File: src/rtl/pattern_pkg.sv
// Shared definitions for the walking-one-with-marker pattern (generator and checker).
// Expectation position is a phase bit plus shift index k in 1..7.
package pattern_pkg;

    localparam logic [7:0] PAT_MARKER = 8'h01;
    localparam int         PAT_PERIOD = 14;

    typedef enum logic [1:0] {
        HUNT   = 2'd0,
        SYNC   = 2'd1,
        LOCKED = 2'd2
    } chk_state_t;

    // phase 0: marker expected; phase 1: shift word 1<<k expected
    typedef struct packed {
        logic       phase;
        logic [2:0] k;
    } exp_pos_t;

    typedef struct packed {
        logic       hit;
        logic [2:0] k;
    } seed_t;

    function automatic exp_pos_t next_expected(input exp_pos_t cur);
        exp_pos_t nxt;
        nxt.phase = ~cur.phase;
        if (cur.phase)
            nxt.k = (cur.k == 3'd7) ? 3'd1 : cur.k + 3'd1;
        else
            nxt.k = cur.k;
        return nxt;
    endfunction

    function automatic logic [7:0] exp_word(input exp_pos_t cur);
        return cur.phase ? (8'h01 << cur.k) : PAT_MARKER;
    endfunction

    // 0x01 is ambiguous, so only 0x02..0x80 one-hot words can seed
    function automatic seed_t seed_decode(input logic [7:0] w);
        seed_t s;
        s.hit = 1'b0;
        s.k   = 3'd1;
        for (int i = 1; i < 8; i++) begin
            if (w == (8'h01 << i)) begin
                s.hit = 1'b1;
                s.k   = 3'(i);
            end
        end
        return s;
    endfunction

endpackage

File: src/rtl/pattern_expect_gen.sv
// Holds the expected-word position; seeds, advances on enable, and drives exp_data (0x00 when inactive).
// exp_data follows the registered position with no combinational input path; never stalls.
module pattern_expect_gen
    import pattern_pkg::*;
(
    input  logic       clk,
    input  logic       reset,
    input  logic       seed_en,
    input  logic [2:0] seed_k,
    input  logic       adv_en,
    input  logic       clr_en,
    output logic [7:0] exp_data
);

    exp_pos_t pos_q;
    logic     active_q;
    exp_pos_t seed_pos;

    assign seed_pos = '{phase: 1'b1, k: seed_k};

    always_ff @(posedge clk or negedge reset) begin
        if (!reset) begin
            pos_q    <= '{phase: 1'b0, k: 3'd1};
            active_q <= 1'b0;
        end else if (clr_en) begin
            active_q <= 1'b0;
        end else if (seed_en) begin
            // the seed word itself was just consumed, so start one step beyond it
            active_q <= 1'b1;
            pos_q    <= next_expected(seed_pos);
        end else if (adv_en) begin
            pos_q    <= next_expected(pos_q);
        end
    end

    assign exp_data = active_q ? exp_word(pos_q) : 8'h00;

endmodule

File: config.mk
export PLATFORM = asap7
export DESIGN_NAME = pattern_expect_gen
export DESIGN_NICKNAME = d
export VERILOG_FILES = /design/src/rtl/pattern_pkg.sv /design/src/rtl/pattern_expect_gen.sv
export SDC_FILE = /design/constraint.sdc
export NUM_CORES = 1
export LEC_CHECK = 0
export BUFFER_PORTS_ARGS = -buffer_cell BUFx4_ASAP7_75t_R
export CAP_MARGIN = 40
export CORE_AREA = 1 1 5.1 5.3
export CORNER = TC
export DETAILED_ROUTE_END_ITERATION = 16
export DIE_AREA = 0 0 6.1 6.3
export PLACE_DENSITY = 0.67
export SLEW_MARGIN = 20
export SYNTH_ARGS = -nofsm -noshare
export SYNTH_HDL_FRONTEND = slang
export SYNTH_SLANG_ARGS = --single-unit
File: constraint.sdc
# times in ps, capacitances in fF
create_clock -name clk -period 180 [get_ports clk]
set_clock_uncertainty 10 [all_clocks]
set_input_delay 18 -clock clk [delete_from_list [all_inputs] [get_ports clk]]
set_output_delay 18 -clock clk [all_outputs]
set_load 0.5 [all_outputs]
== Word-level counts from Yosys, hierarchy flattened ==
Cells that the tools add are included.
Word-level totals
  memory bits (read-only): 0
  bits in latches: 0
  bits in registers: 5
  input port bits: 8
  memories: 0
  RAM bits: 0
  output and inout port bits: 8
  logic and storage cells: 24
Operators by class
  eq/ne operators: 2
  mux-type cells: 9
  divide/modulo/power cells: 0
  magnitude comparators: 0
  add/subtract/negate cells: 2
  reductions and logical operators: 5
  multipliers: 0
  shift-type cells: 1
  bitwise logic cells: 2
Operator list (number)
  8-bit two-way mux: 2
  3-bit two-way mux: 3
  4-bit two-way mux: 2
  1-bit by 3-bit left shift with 8-bit output (first input constant): 1
  3-bit by 1-bit adder with 3-bit output (second input constant): 2
  3-bit == test (second input constant): 2
  2-bit nonzero test: 3
  3-bit AND reduction: 1
  1-bit two-way mux: 2
  1-bit inverter: 2
  2-bit AND reduction: 1

== Longest topological paths before layout ==
Gate-level depths: netlist (run 1).
  word-level depth: 5
  gate-level depth with buffers: 5
  mapped depth without buffers: 4

== Worst setup path after synthesis (run 1) ==
Ideal clock, no wire load.
  path type: register to register
  start point: register pos_q[3] (netlist bit)
  end point: register pos_q[1] (netlist bit)
  path slack: -19.6 ps
  period minus slack after synthesis: 199.6 ps
  stages on the path, launching flop included: 5
  buffers on the path: 0
  setup time: 27.7 ps
  arrival: 161.9 ps
  data required time: 142.3 ps
  cells stage by stage: DFFASRHQNx1 -> INVx1 -> AO21x2 -> OA211x2 -> OAI22x1
Between the ends
  word-level cells in the longest chain between the ends: 2
Ends and longest elaborated chain
  from (decl): RTL line pattern_expect_gen.sv:15  | exp_pos_t pos_q;
  from (signal assigned): RTL line pattern_expect_gen.sv:23  | pos_q <= '{phase: 1'b0, k: 3'd1};
  from (signal assigned): RTL line pattern_expect_gen.sv:30  | pos_q <= next_expected(seed_pos);
  from (signal assigned): RTL line pattern_expect_gen.sv:32  | pos_q <= next_expected(pos_q);
  2-bit nonzero test (no source line)
  3-bit AND reduction (no source line)
Every way passes these cells.
A chain may end at the register's enable or synchronous reset.

== Final worst setup path (run 1) ==
  start point: register pos_q[3] (netlist bit)
  end point: output port exp_data[6]
Between the ends
  word-level cells in the longest chain between the ends: 2
Ends and longest elaborated chain
  8-bit two-way mux: RTL line pattern_pkg.sv:36  | return cur.phase ? (8'h01 << cur.k) : PAT_MARKER;
  8-bit two-way mux: RTL line pattern_expect_gen.sv:36  | assign exp_data = active_q ? exp_word(pos_q) : 8'h00;
  to (decl): RTL line pattern_expect_gen.sv:12  | output logic [7:0] exp_data
Every way passes these cells.

==> key figures, run 1 <==
Cells and area
  • Design Area, Final: 10.53 um2
  • NumNets Final: 95
  • Share of cells above drive strength 1: 58.14%
  • Most frequent cells in the layout: 9 x BUFx3, 7 x INVx1, 7 x BUFx4
  • Area growth syn-to-layout: 64.84%
  • Most common cell after layout, fill and taps aside: BUFx3
  • ANT cells: 0

Timing
  • Least-Margin Pin Slew: 50.81 ps
  • Crit path time final: 234.0 ps
  • PnR worst setup slack: -54.00 ps
  • Slew Viols, Final: 0
  • Endpoints failing setup: 11
  • Worst slew margin: 84.12%
  • Setup TNS: -486.8 ps
  • Peak Freq: 4273 MHz
  • Final hold violations: 0
  • RSZ-0062 raised after global routing: yes
  • Final period utilization: 130.0%

Global route
  • Largest net degree at the start of global routing: 11
  • GRT overflow: 0
  • Gr usage total: 4.932%
  • First-pass GRT wire length: 235 um
  • Vias in the first global route: 569

Outcome
  • Status: finished with violations
  • Failing checks: negative setup slack

Synth
  • Cells after Synth: 54
  • Cell Area, Synth: 6.386 um2
  • Register area share after synthesis: 29.68%
  • Ys async rst share: 100.0%
  • Mean Syn Cell Area: 0.1183 um2
  • Synth Flop Type: DFFASRHQNx1
  • Synth warn: 1
  • Synth Register Bits: 5
  • Yosys cell types: 24

Clock tree
  • Clk Latency, worst-skew pair: 36 ps
  • CTS Buffer Depth: 2
  • CTS Root Cell: BUFx2
  • H-Tree Depth: 1
  • CTS sink cnt: 5
  • Total CTS buffers: 3
  • CTS tree: built
  • CTS clk-pin slew, worst paths: 13 ps

Routing
  • WL final: 133 um
  • # DRC: 0
  • Drt wl/cell: 1.147 um
  • Detailed-route via count: 587
  • Post-route antenna net violation count: 0
  • Vias per cell: 5.060
  • 1st-iter DRT viols: 12
  • Pre-antenna DRT Iters: 3

Power and ir drop
  • Static leakage: 0.009526 uW
  • Worst IR Drop VDD: 4.076 mV
  • Power Density: 14800 nW/um2

Setup path
  • CP top delay family: simple AND/OR/NAND/NOR gates
  • Crit end category: output port
  • Crit Path Class: register to output port
  • Bufs and invs on worst path: 2
  • Crit path required time: 152 ps
  • Crit path max fanout: 4
  • CP max stage delay: 71 ps
  • Worst EP arrival: 206 ps
  • Worst-path cell chain: OR3x1, OR3x1, INVx1, BUFx4f
  • Most used cell, CP: OR3x1
  • Setup crit start kind: register
  • CP max-delay cell: DFFASRHQNx1

Placement
  • DP Worst Slack: -20.82 ps
  • Placer Congestion: 0.4672
  • Port Buffer Count: 15
  • Placed cell areas: 9.069 um2
  • Detailed Place HPWL: 106.5 um

Floorplanning
  • Die H: 6.300 um
  • Cell Rows: 15
  • I/O Pins: 16
  • Core ar.: 16.40 um2
  • DIE AREA: 38.43 um2
  • Initial Util: 38.93%
  • Die Width: 6.100 um

Hold path
  • Worst Hold Class: primary input to async pin

Run
  • Max Cap Viol: 0
per-stage QoR:
stage | util, % | hold WS [ps] | instances | total power, uW
after global placement | 55.29 | 7.902 | 105 | 104.3
final | 64.18 | 2.482 | 116 | 155.8
after floorplan | - | -18.67 | 58 | 89.08
after detailed placement | 55.29 | 8.018 | 105 | 104.3
after CTS | 64.18 | 1.564 | 116 | 156.0
after global routing | 64.18 | 0.005239 | 116 | 162.4
cell usage after synthesis, types with 2 or more instances:
library cell | number | share of area [%]
AO21x1 | 4 | 5.5
DFFASRHQNx1 | 5 | 30
XNOR2x2 | 2 | 5.0
INVx1 | 9 | 6.2
BUFx6f | 2 | 4.6
OA21x2 | 4 | 6.4
OR3x1 | 5 | 6.8
OA211x2 | 2 | 3.7
NAND2x1 | 3 | 4.1
AND3x1 | 4 | 5.5
metal layers:
| layer | GRT usage [%] | routed length (um) | share of wire [%] | vias to the layer above |
|---|---|---|---|---|
| M1 | - | - | - | 242 |
| M7 | 0 | 0 | 0 | - |
| M4 | 2.064 | 16 | 12 | 6 |
| M5 | 3.047 | 7 | 5.3 | 0 |
| M6 | 0 | 0 | 0 | 0 |
| M2 | 9.185 | 43 | 32 | 304 |
| M3 | 9.845 | 66 | 50 | 35 |
where the power goes:
| group | switching (uW) | total (uW) | leakage (uW) | internal [uW] |
|---|---|---|---|---|
| Clock | 13.6 | 35.8 | 0.000273 | 22.2 |
| Combinational | 35.3 | 78.9 | 0.00839 | 43.7 |
| Sequential | 5.30 | 41.0 | 0.000864 | 35.7 |
| Total | 54.2 | 156 | 0.00953 | 102 |
state kept, by name (all words and copies together), names as in the netlist:
signal,count
active_q,1
pos_q,4
final cells by class:
cell class                      instances  area, um2
Multi-Input combinational cell         35      3.937
Fill cell                             109      5.876
Tap cell                               30     0.8748
Inverter                               10     0.4957
Sequential cell                         5      1.895
Clock buffer                            4     0.2916
Timing Repair Buffer                   27      2.814
Tie cell                                5     0.2187
cells by family after synthesis:
family,count (synthesis),share of synthesized area (%)
AOI/OAI and AO/OA,14,23.52
xor gates and xnor gates,2,5.023
buffers and inverters,13,13.47
DFF,5,29.68
other,1,0.6849
and+or+nand+nor,19,27.63
path summary, 6_finish.rpt:
| kind | start | end | slack [ps] | cells after the start |
|---|---|---|---|---|
| max | pos_q[3] | exp_data[6] | -54 | 4 |
| min | reset | pos_q[1] | 2 | 3 |
| max reg2reg | pos_q[3] | pos_q[0] | -34 | 5 |
| min reg2reg | pos_q[1] | pos_q[1] | 63 | 2 |
| max in group asynchronous | reset | pos_q[0] | 132 | 3 |
| min in group clk | adv_en | pos_q[3] | 9 | 3 |
tightest hold or removal path, stage by stage:
cell	delay (ps)
BUFx2	13
BUFx4	21
BUFx2	24
repair_timing:
action,4_1_cts,5_1_grt
pin swaps,10,4
resized for setup,16,0
endpoints found under the hold margin,5,0
endpoints found under the setup margin,11,11
hold buffers,2,0
setup buffers,5,0
Note: power is estimated with default switching activity, not from simulation.
==> run 2: changes to the inputs <==
--- a/config.mk
+++ b/config.mk
@@ -5,13 +5,15 @@
 export SDC_FILE = /design/constraint.sdc
 export NUM_CORES = 1
 export LEC_CHECK = 0
+export ABC_AREA = 1
 export BUFFER_PORTS_ARGS = -buffer_cell BUFx4_ASAP7_75t_R
 export CAP_MARGIN = 40
 export CORE_AREA = 1 1 5.1 5.3
 export CORNER = TC
+export CTS_CLUSTER_DIAMETER = 8
 export DETAILED_ROUTE_END_ITERATION = 16
 export DIE_AREA = 0 0 6.1 6.3
-export PLACE_DENSITY = 0.67
+export PLACE_DENSITY = 0.69
 export SLEW_MARGIN = 20
 export SYNTH_ARGS = -nofsm -noshare
 export SYNTH_HDL_FRONTEND = slang
==> run 2 against run 1 <==
The run still ends with negative setup slack unresolved. First-iteration DRC count fell by 92%. Global-route usage barely moved. Clock power rose by 53%. Fmax rose by 1.8%. Worst hold slack got worse by 0.47 ps.
==> key figures, run 2 <==
Routing
  • Vias per cell: 4.669 (-7.7%)
  • WL final: 133 um (unchanged)
  • DR WL M3: 72 um (+9.1%)
  • M4 WL: 16 um (unchanged)
  • Pre-antenna DRT Iters: 2 (-1)
  • Drt wl/cell: 1.023 um (-11%)
  • # DRC: 0 (unchanged)
  • Detailed-route via count: 607 (+3.4%)
  • Post-route antenna net violation count: 0 (unchanged)
  • 1st-iter DRT viols: 1 (-11)
  • Wl on M2: 38 um (-12%)

Outcome
  • Status: finished with violations
  • Failing checks: negative setup slack

Placement
  • Detailed Place HPWL: 104.9 um (-1.5%)
  • Port Buffer Count: 15 (unchanged)
  • Placed Cells: 113 (+7.6%)
  • Placer Congestion: 0.4609 (-1.3%)

Cells and area
  • Register with the most flip-flops: pos_q
  • Multi-input gate area: 4.243 um2 (+7.8%)
  • Largest register FFs: 4 (unchanged)
  • ANT cells: 0 (unchanged)
  • Cell Count, Final, Fillers Out: 130 (+12%)
  • Area growth syn-to-layout: 80.06%
  • Share of cells above drive strength 1: 59.00% (+0.86 points)
  • Sequential cell area: 1.895 um2 (unchanged)
  • Most frequent cells in the layout: 18 x BUFx3, 8 x OAI21x1, 7 x INVx1, 7 x BUFx4
  • Biggest regs: pos_q: 4 flops, active_q: 1 flops
  • Fillers: 84 (-23%)
  • NumNets Final: 109 (+15%)
  • Most common cell after layout, fill and taps aside: BUFx3

Power and ir drop
  • Switching power share of the total: 34.43% (-0.38 points)
  • Sequential Power Share: 21.4% (-4.9 points)
  • Comb pwr share: 52.3% (+1.6 points)
  • Worst IR Drop VDD: 5.424 mV (+33%)
  • Switch Pwr: 71.86 uW (+33%)
  • P_int: 136.8 uW (+35%)
  • Power Density: 17440 nW/um2 (+18%)
  • Static leakage: 0.01108 uW (+16%)
  • Clock power share: 26.3% (+3.3 points)

Global route
  • First-pass GRT wire length: 238 um (+1.3%)
  • Largest net degree at the start of global routing: 6 (-5)
  • Vias in the first global route: 608 (+6.9%)
  • GRT overflow: 0 (unchanged)
  • Gr usage total: 4.967% (+0.036 points)

Setup path
  • R2R cell count: 6 (+1)
  • Setup crit start kind: register
  • Crit end category: output port
  • R2R Setup Slk: -29 ps (+5 ps)
  • R2R Path Start: pos_q[1]
  • Crit path max fanout: 4 (unchanged)
  • Worst EP arrival: 202 ps (-4 ps)
  • Crit Path Class: register to output port
  • RR Endpoint: pos_q[1]
  • Crit path required time: 152 ps (about the same)

Synth
  • Synth Register Bits: 5 (unchanged)
  • Compound-cell area share of the yosys netlist: 22.15% (-1.4 points)
  • Post-synthesis xor/xnor area fraction: 0% (-5.0 points)
  • Top area cells in the synthesized netlist: DFFASRHQNx1 29%, OAI21x1 14%, NOR2x1 9.2%, AND2x2 6.6%, AND4x1 4.6%
  • Cell Area, Synth: 6.648 um2 (+4.1%)
  • Register area share after synthesis: 28.51% (-1.2 points)
  • Synth warn: 1 (unchanged)
  • Synth Flop Type: DFFASRHQNx1
  • Cells after Synth: 56 (+3.7%)
  • Cell taking the most area after synthesis: DFFASRHQNx1
  • Yosys cell types: 18 (-25%)
  • Ys async rst share: 100.0% (unchanged)
  • Simple-gate share of the synthesized area: 37.28% (+9.7 points)
  • Synth top area share: 28.51% (-1.2 points)
  • Synth cell count leaders: 8 x OAI21x1, 7 x INVx1, 7 x NOR2x1
  • Mean Syn Cell Area: 0.1187 um2 (+0.38%)
  • Largest family of logic cells by synthesized area: simple AND/OR/NAND/NOR gates
  • Most common cell in the netlist: OAI21x1
  • Adder-cell share of the synthesized area: 0% (unchanged)

Timing
  • Slew Viols, Final: 0 (unchanged)
  • Setup TNS: -456.8 ps (+29.98 ps)
  • Endpoints failing setup: 12 (+1)
  • Final period utilization: 127.7% (-2.3 points)
  • Peak Freq: 4352 MHz (+1.8%)
  • PnR worst setup slack: -49.80 ps (+4.203 ps)
  • Worst slew margin: 84.89% (+0.76 points)
  • Least-Margin Pin Slew: 48.36 ps (-2.448 ps)
  • RSZ-0062 raised after global routing: yes
  • Final hold violations: 0 (unchanged)
  • Crit path time final: 229.8 ps (-4.203 ps)

Floorplanning
  • Initial Util: 40.53% (+1.6 points)
  • Die Width: 6.100 um (unchanged)
  • DIE AREA: 38.43 um2 (unchanged)
  • I/O Pins: 16 (unchanged)
  • Cell Rows: 15 (unchanged)
  • Core ar.: 16.40 um2 (unchanged)
  • Die H: 6.300 um (unchanged)

Clock tree
  • CTS sink cnt: 5 (unchanged)
  • CTS tree: built
  • CTS clk-pin slew, worst paths: 13 ps (about the same)
  • Clk Latency, worst-skew pair: 36 ps (about the same)
  • CTS Buffer Depth: 2 (unchanged)
  • CTS Root Cell: BUFx2
  • Total CTS buffers: 3 (unchanged)
  • H-Tree Depth: 1 (unchanged)

Run
  • Max Cap Viol: 0 (unchanged)

Hold path
  • Worst Hold Class: primary input to async pin
==> run 2: cell types whose count changed after synthesis, moves of 2 or more <==
cell     before  now
OR3x1         5    0
NAND2x2       0    2
AND4x1        1    3
AND2x2        1    5
OA211x2       2    0
NOR2x1        1    7
OAI21x1       1    8
INVx4         0    2
AO21x1        4    0
XNOR2x2       2    0
INVx1         9    7
AOI21x1       0    2
==> run 2: timing repair <==
action,in CTS,in global routing
pin swaps,9,9
gates resized for setup,17,2
setup endpoints to repair,11,12
setup buffers,9,3
hold buffers,3,0
hold endpoints to repair,6,0
==> run 2: worst max-delay path by stage <==
stage	startpoint	end
2_1_floorplan	pos_q[3]	pos_q[2]
3_3_place_gp	pos_q[2]	exp_data[0]
3_5_place_dp	pos_q[0]	pos_q[0]
4_1_cts	pos_q[1]	exp_data[1]
5_1_grt	pos_q[1]	exp_data[1]
6_report	pos_q[1]	exp_data[1]
==> run 2: logic make-up (layout without fill, tap and decap cells) <==
family | count (synthesis) | after routing
and+or+nand+nor | 25 | 25
AOI/OAI and AO/OA | 13 | 13
buffers and inverters | 12 | 52
DFF | 5 | 5
other | 1 | 5
==> run 2: cell type report <==
class                   count  area share, %
clock buffers               4          3.532
multi-input cells          38          35.44
well taps                  30          7.308
inverters                  11          5.116
flip-flops and latches      5          15.83
tie cells                   5          1.827
repair buffers             37          30.94
==> run 2: power groups by stage <==
stage / combinational (uW) / sequential, uW / clock (uW)
after global placement: 78.8 / 44.9 / 0
final: 109 / 44.6 / 54.9
after floorplan: 46.4 / 47.5 / 0
after CTS: 105 / 44.4 / 55.1
after global routing: 114 / 45.3 / 56.5
after detailed placement: 79.2 / 45.3 / 0
==> run 2: routing by layer <==
layer  up-vias  part of all wire, %  global-route usage [%]
M7           -                    0                       0
M6           0                    0                       0
M5           0                  5.3                   3.373
M4           7                   12                   1.491
M3          30                   54                   10.41
M2         310                   29                   8.848
M1         260                    -                       -
==> run 2: critical path, cell delays in order (launching register included) <==
cell	delay, ps
DFFASRHQNx1	72
INVx1	21
NOR2x1	19
AND4x1	34
BUFx4f	18
==> run 2: through the flow <==
stage,hold slack (ps),cell area [um2],utilization [%],worst slack (ps),total power (uW)
after floorplan,-18.67,6.823,-,-14.52,93.84
after global placement,7.661,9.871,60.18,-13.63,123.7
after detailed placement,7.733,9.871,60.18,-14.89,124.6
after CTS,0.7827,11.82,72.09,-51.20,204.7
after global routing,2.468,11.97,72.98,-56.20,215.8
final,2.009,11.97,72.98,-49.80,208.7
==> run 3: changes to the inputs <==
--- a/config.mk
+++ b/config.mk
@@ -14,7 +14,9 @@
 export DETAILED_ROUTE_END_ITERATION = 16
 export DIE_AREA = 0 0 6.1 6.3
 export PLACE_DENSITY = 0.69
+export RECOVER_POWER = 100
 export SLEW_MARGIN = 20
 export SYNTH_ARGS = -nofsm -noshare
 export SYNTH_HDL_FRONTEND = slang
 export SYNTH_SLANG_ARGS = --single-unit
+export TNS_END_PERCENT = 50
==> run 3 against run 2 <==
The flow still finishes with violations (negative setup slack). Clock power about the same. Die area did not move. Sequential power is essentially flat. Worst hold slack worse by 0.25 ps. Critical endpoint is now exp_data[3].
==> key figures, run 3 (synthesis gave the netlist of run 2 again) <==
Outcome
  • Status: finished with violations
  • Failing checks: negative setup slack

Setup path
  • CP top delay family: flip-flops
  • R2R Setup Slk: -35 ps (-5 ps)
  • Bufs and invs on worst path: 1 (-1)
  • Crit end category: output port
  • Worst-path cell chain: NOR2x1, AND4x1, BUFx4
  • Worst setup endpoint: exp_data[3]
  • R2R Path Start: pos_q[3]
  • Setup crit start kind: register
  • R2R cell count: 8 (+2)
  • CP max-delay cell: DFFASRHQNx1
  • Crit Path Class: register to output port
  • Critical Path Stages: 3 (-1)
  • RR Endpoint: pos_q[2]
  • Crit path max fanout: 4 (unchanged)
  • Crit. Startpoint: pos_q[1]
  • Worst EP arrival: 202 ps (about the same)
  • CP max stage delay: 74 ps (+2 ps)
  • Crit path required time: 152 ps (about the same)

Global route
  • M4 Use GR: 1.491% (unchanged)
  • M3 usage: 9.927% (-0.49 points)
  • Busiest grt layer: M3
  • First-pass GRT wire length: 233 um (-2.1%)
  • Largest net degree at the start of global routing: 6 (unchanged)
  • GRT overflow: 0 (unchanged)
  • Vias in the first global route: 595 (-2.1%)
  • Gr usage total: 4.852% (-0.12 points)
  • Routing usage on M2: 8.848% (unchanged)

Placement
  • Detailed Place HPWL: 104.9 um (unchanged)
  • Placer Congestion: 0.4609 (unchanged)
  • Port Buffer Count: 15 (unchanged)
  • DP Worst Slack: -14.89 ps (unchanged)

Power and ir drop
  • Switch Pwr: 71.51 uW (-0.48%)
  • Sequential Power Share: 21.0% (-0.4 points)
  • Static leakage: 0.01118 uW (+0.94%)
  • Clock power share: 25.8% (-0.5 points)
  • Switching power share of the total: 33.68% (-0.75 points)
  • Power Density: 17610 nW/um2 (+1.0%)
  • P_int: 140.8 uW (+2.9%)
  • Comb pwr share: 53.1% (+0.8 points)
  • Worst IR Drop VDD: 5.449 mV (+0.46%)

Routing
  • # DRC: 0 (unchanged)
  • 1st-iter DRT viols: 2 (+1)
  • Detailed-route via count: 594 (-2.1%)
  • WL final: 134 um (+0.75%)
  • Pre-antenna DRT Iters: 2 (unchanged)
  • Post-route antenna net violation count: 0 (unchanged)
  • Drt wl/cell: 1.015 um (-0.77%)
  • Vias per cell: 4.500 (-3.6%)

Floorplanning
  • DIE AREA: 38.43 um2 (unchanged)
  • Cell Rows: 15 (unchanged)
  • Core ar.: 16.40 um2 (unchanged)
  • Die H: 6.300 um (unchanged)
  • Die Width: 6.100 um (unchanged)
  • I/O Pins: 16 (unchanged)
  • Initial Util: 40.53% (unchanged)

Cells and area
  • Most frequent cells in the layout: 19 x BUFx3, 8 x OAI21x1, 8 x BUFx4
  • Largest register FFs: 4 (unchanged)
  • Share of cells above drive strength 1: 58.82% (-0.18 points)
  • Biggest regs: pos_q: 4 flops, active_q: 1 flops
  • Layout Utilization: 73.51% (+0.53 points)
  • Area growth syn-to-layout: 81.37%
  • Most common cell after layout, fill and taps aside: BUFx3
  • Register with the most flip-flops: pos_q
  • NumNets Final: 111 (+1.8%)
  • ANT cells: 0 (unchanged)

Timing
  • Slew Viols, Final: 0 (unchanged)
  • Peak Freq: 4356 MHz (about the same)
  • Final hold violations: 0 (unchanged)
  • Tightest hold margin: 1.763 ps (-0.2457 ps)
  • Endpoints failing setup: 12 (unchanged)
  • RSZ-0062 raised after global routing: yes
  • Crit path time final: 229.6 ps (-0.2192 ps)
  • Least-Margin Pin Slew: 48.15 ps (-0.2113 ps)
  • Worst slew margin: 84.95% (about the same)
  • PnR worst setup slack: -49.58 ps (+0.2192 ps)
  • Final period utilization: 127.5% (about the same)

Clock tree
  • CTS sink cnt: 5 (unchanged)
  • Total CTS buffers: 3 (unchanged)
  • CTS tree: built
  • H-Tree Depth: 1 (unchanged)
  • CTS clk-pin slew, worst paths: 14 ps (about the same)
  • CTS Buffer Depth: 2 (unchanged)
  • CTS Root Cell: BUFx2
  • Clk Latency, worst-skew pair: 36 ps (about the same)

Run
  • Max Cap Viol: 0 (unchanged)

Hold path
  • Worst Hold Class: primary input to async pin
==> run 3: cell count changes in the layout (fill, tap and decap cells not counted), sizes merged <==
cell	delta
BUF	+2
==> run 3: worst min-delay path: stages <==
cell and delay [ps]:
BUFx2 13, BUFx4 21, BUFx2 24
==> run 3: routing by layer <==
layer / vias to the layer above / routed length, um
M7: - / 0
M6: 0 / 0
M5: 0 / 7
M4: 7 / 15
M3: 30 / 70
M2: 293 / 40
M1: 264 / -
==> run 3: timing repair <==
| item | CTS | global route |
|---|---|---|
| hold buffers | 3 | 0 |
| setup buffers | 7 | 5 |
| endpoints found under the hold margin | 6 | 0 |
| setup endpoints to repair | 11 | 12 |
| pin swaps | 6 | 5 |
| gates resized for setup | 12 | 4 |
==> run 3: metrics by stage <==
| step | instance area (um2) | total power, uW | instances | TNS [ps] |
|---|---|---|---|---|
| final | 12.06 | 212.3 | 132 | -476.2 |
| after floorplan | 6.823 | 93.84 | 60 | -42.09 |
| after global placement | 9.871 | 123.7 | 113 | -110.3 |
| after detailed placement | 9.871 | 124.6 | 113 | -132.8 |
| after global routing | 12.06 | 219.7 | 132 | -554.9 |
| after CTS | 11.52 | 201.4 | 127 | -438.2 |
==> run 3: final cells by class <==
cell class / count / area, um2
tap: 30 / 0.8748
clock buffer: 4 / 0.4228
inverter: 11 / 0.6124
fill: 78 / 4.345
tie: 5 / 0.2187
timing repair buffer: 39 / 3.849
sequential: 5 / 1.895
multi-input combinational: 38 / 4.184
==> run 3: how the worst min path moves through the flow <==
stage	end	depth (start not counted)	startpoint	slack, ps
final	pos_q[2]	3	reset	2
after global routing	pos_q[2]	3	reset	2
after CTS	pos_q[3]	3	reset	0.8
after detailed placement	pos_q[3]	1	reset	8
after global placement	pos_q[3]	1	reset	8
after floorplan	pos_q[0]	0	reset	-19
==> run 3: power by group through the flow <==
| stage | logic (uW) | clock network [uW] | registers (uW) |
|---|---|---|---|
| after floorplan | 46.4 | 0 | 47.5 |
| after global placement | 78.8 | 0 | 44.9 |
| after detailed placement | 79.2 | 0 | 45.3 |
| after CTS | 102 | 55.1 | 44.4 |
| after global routing | 118 | 56.5 | 45.3 |
| final | 113 | 54.9 | 44.7 |
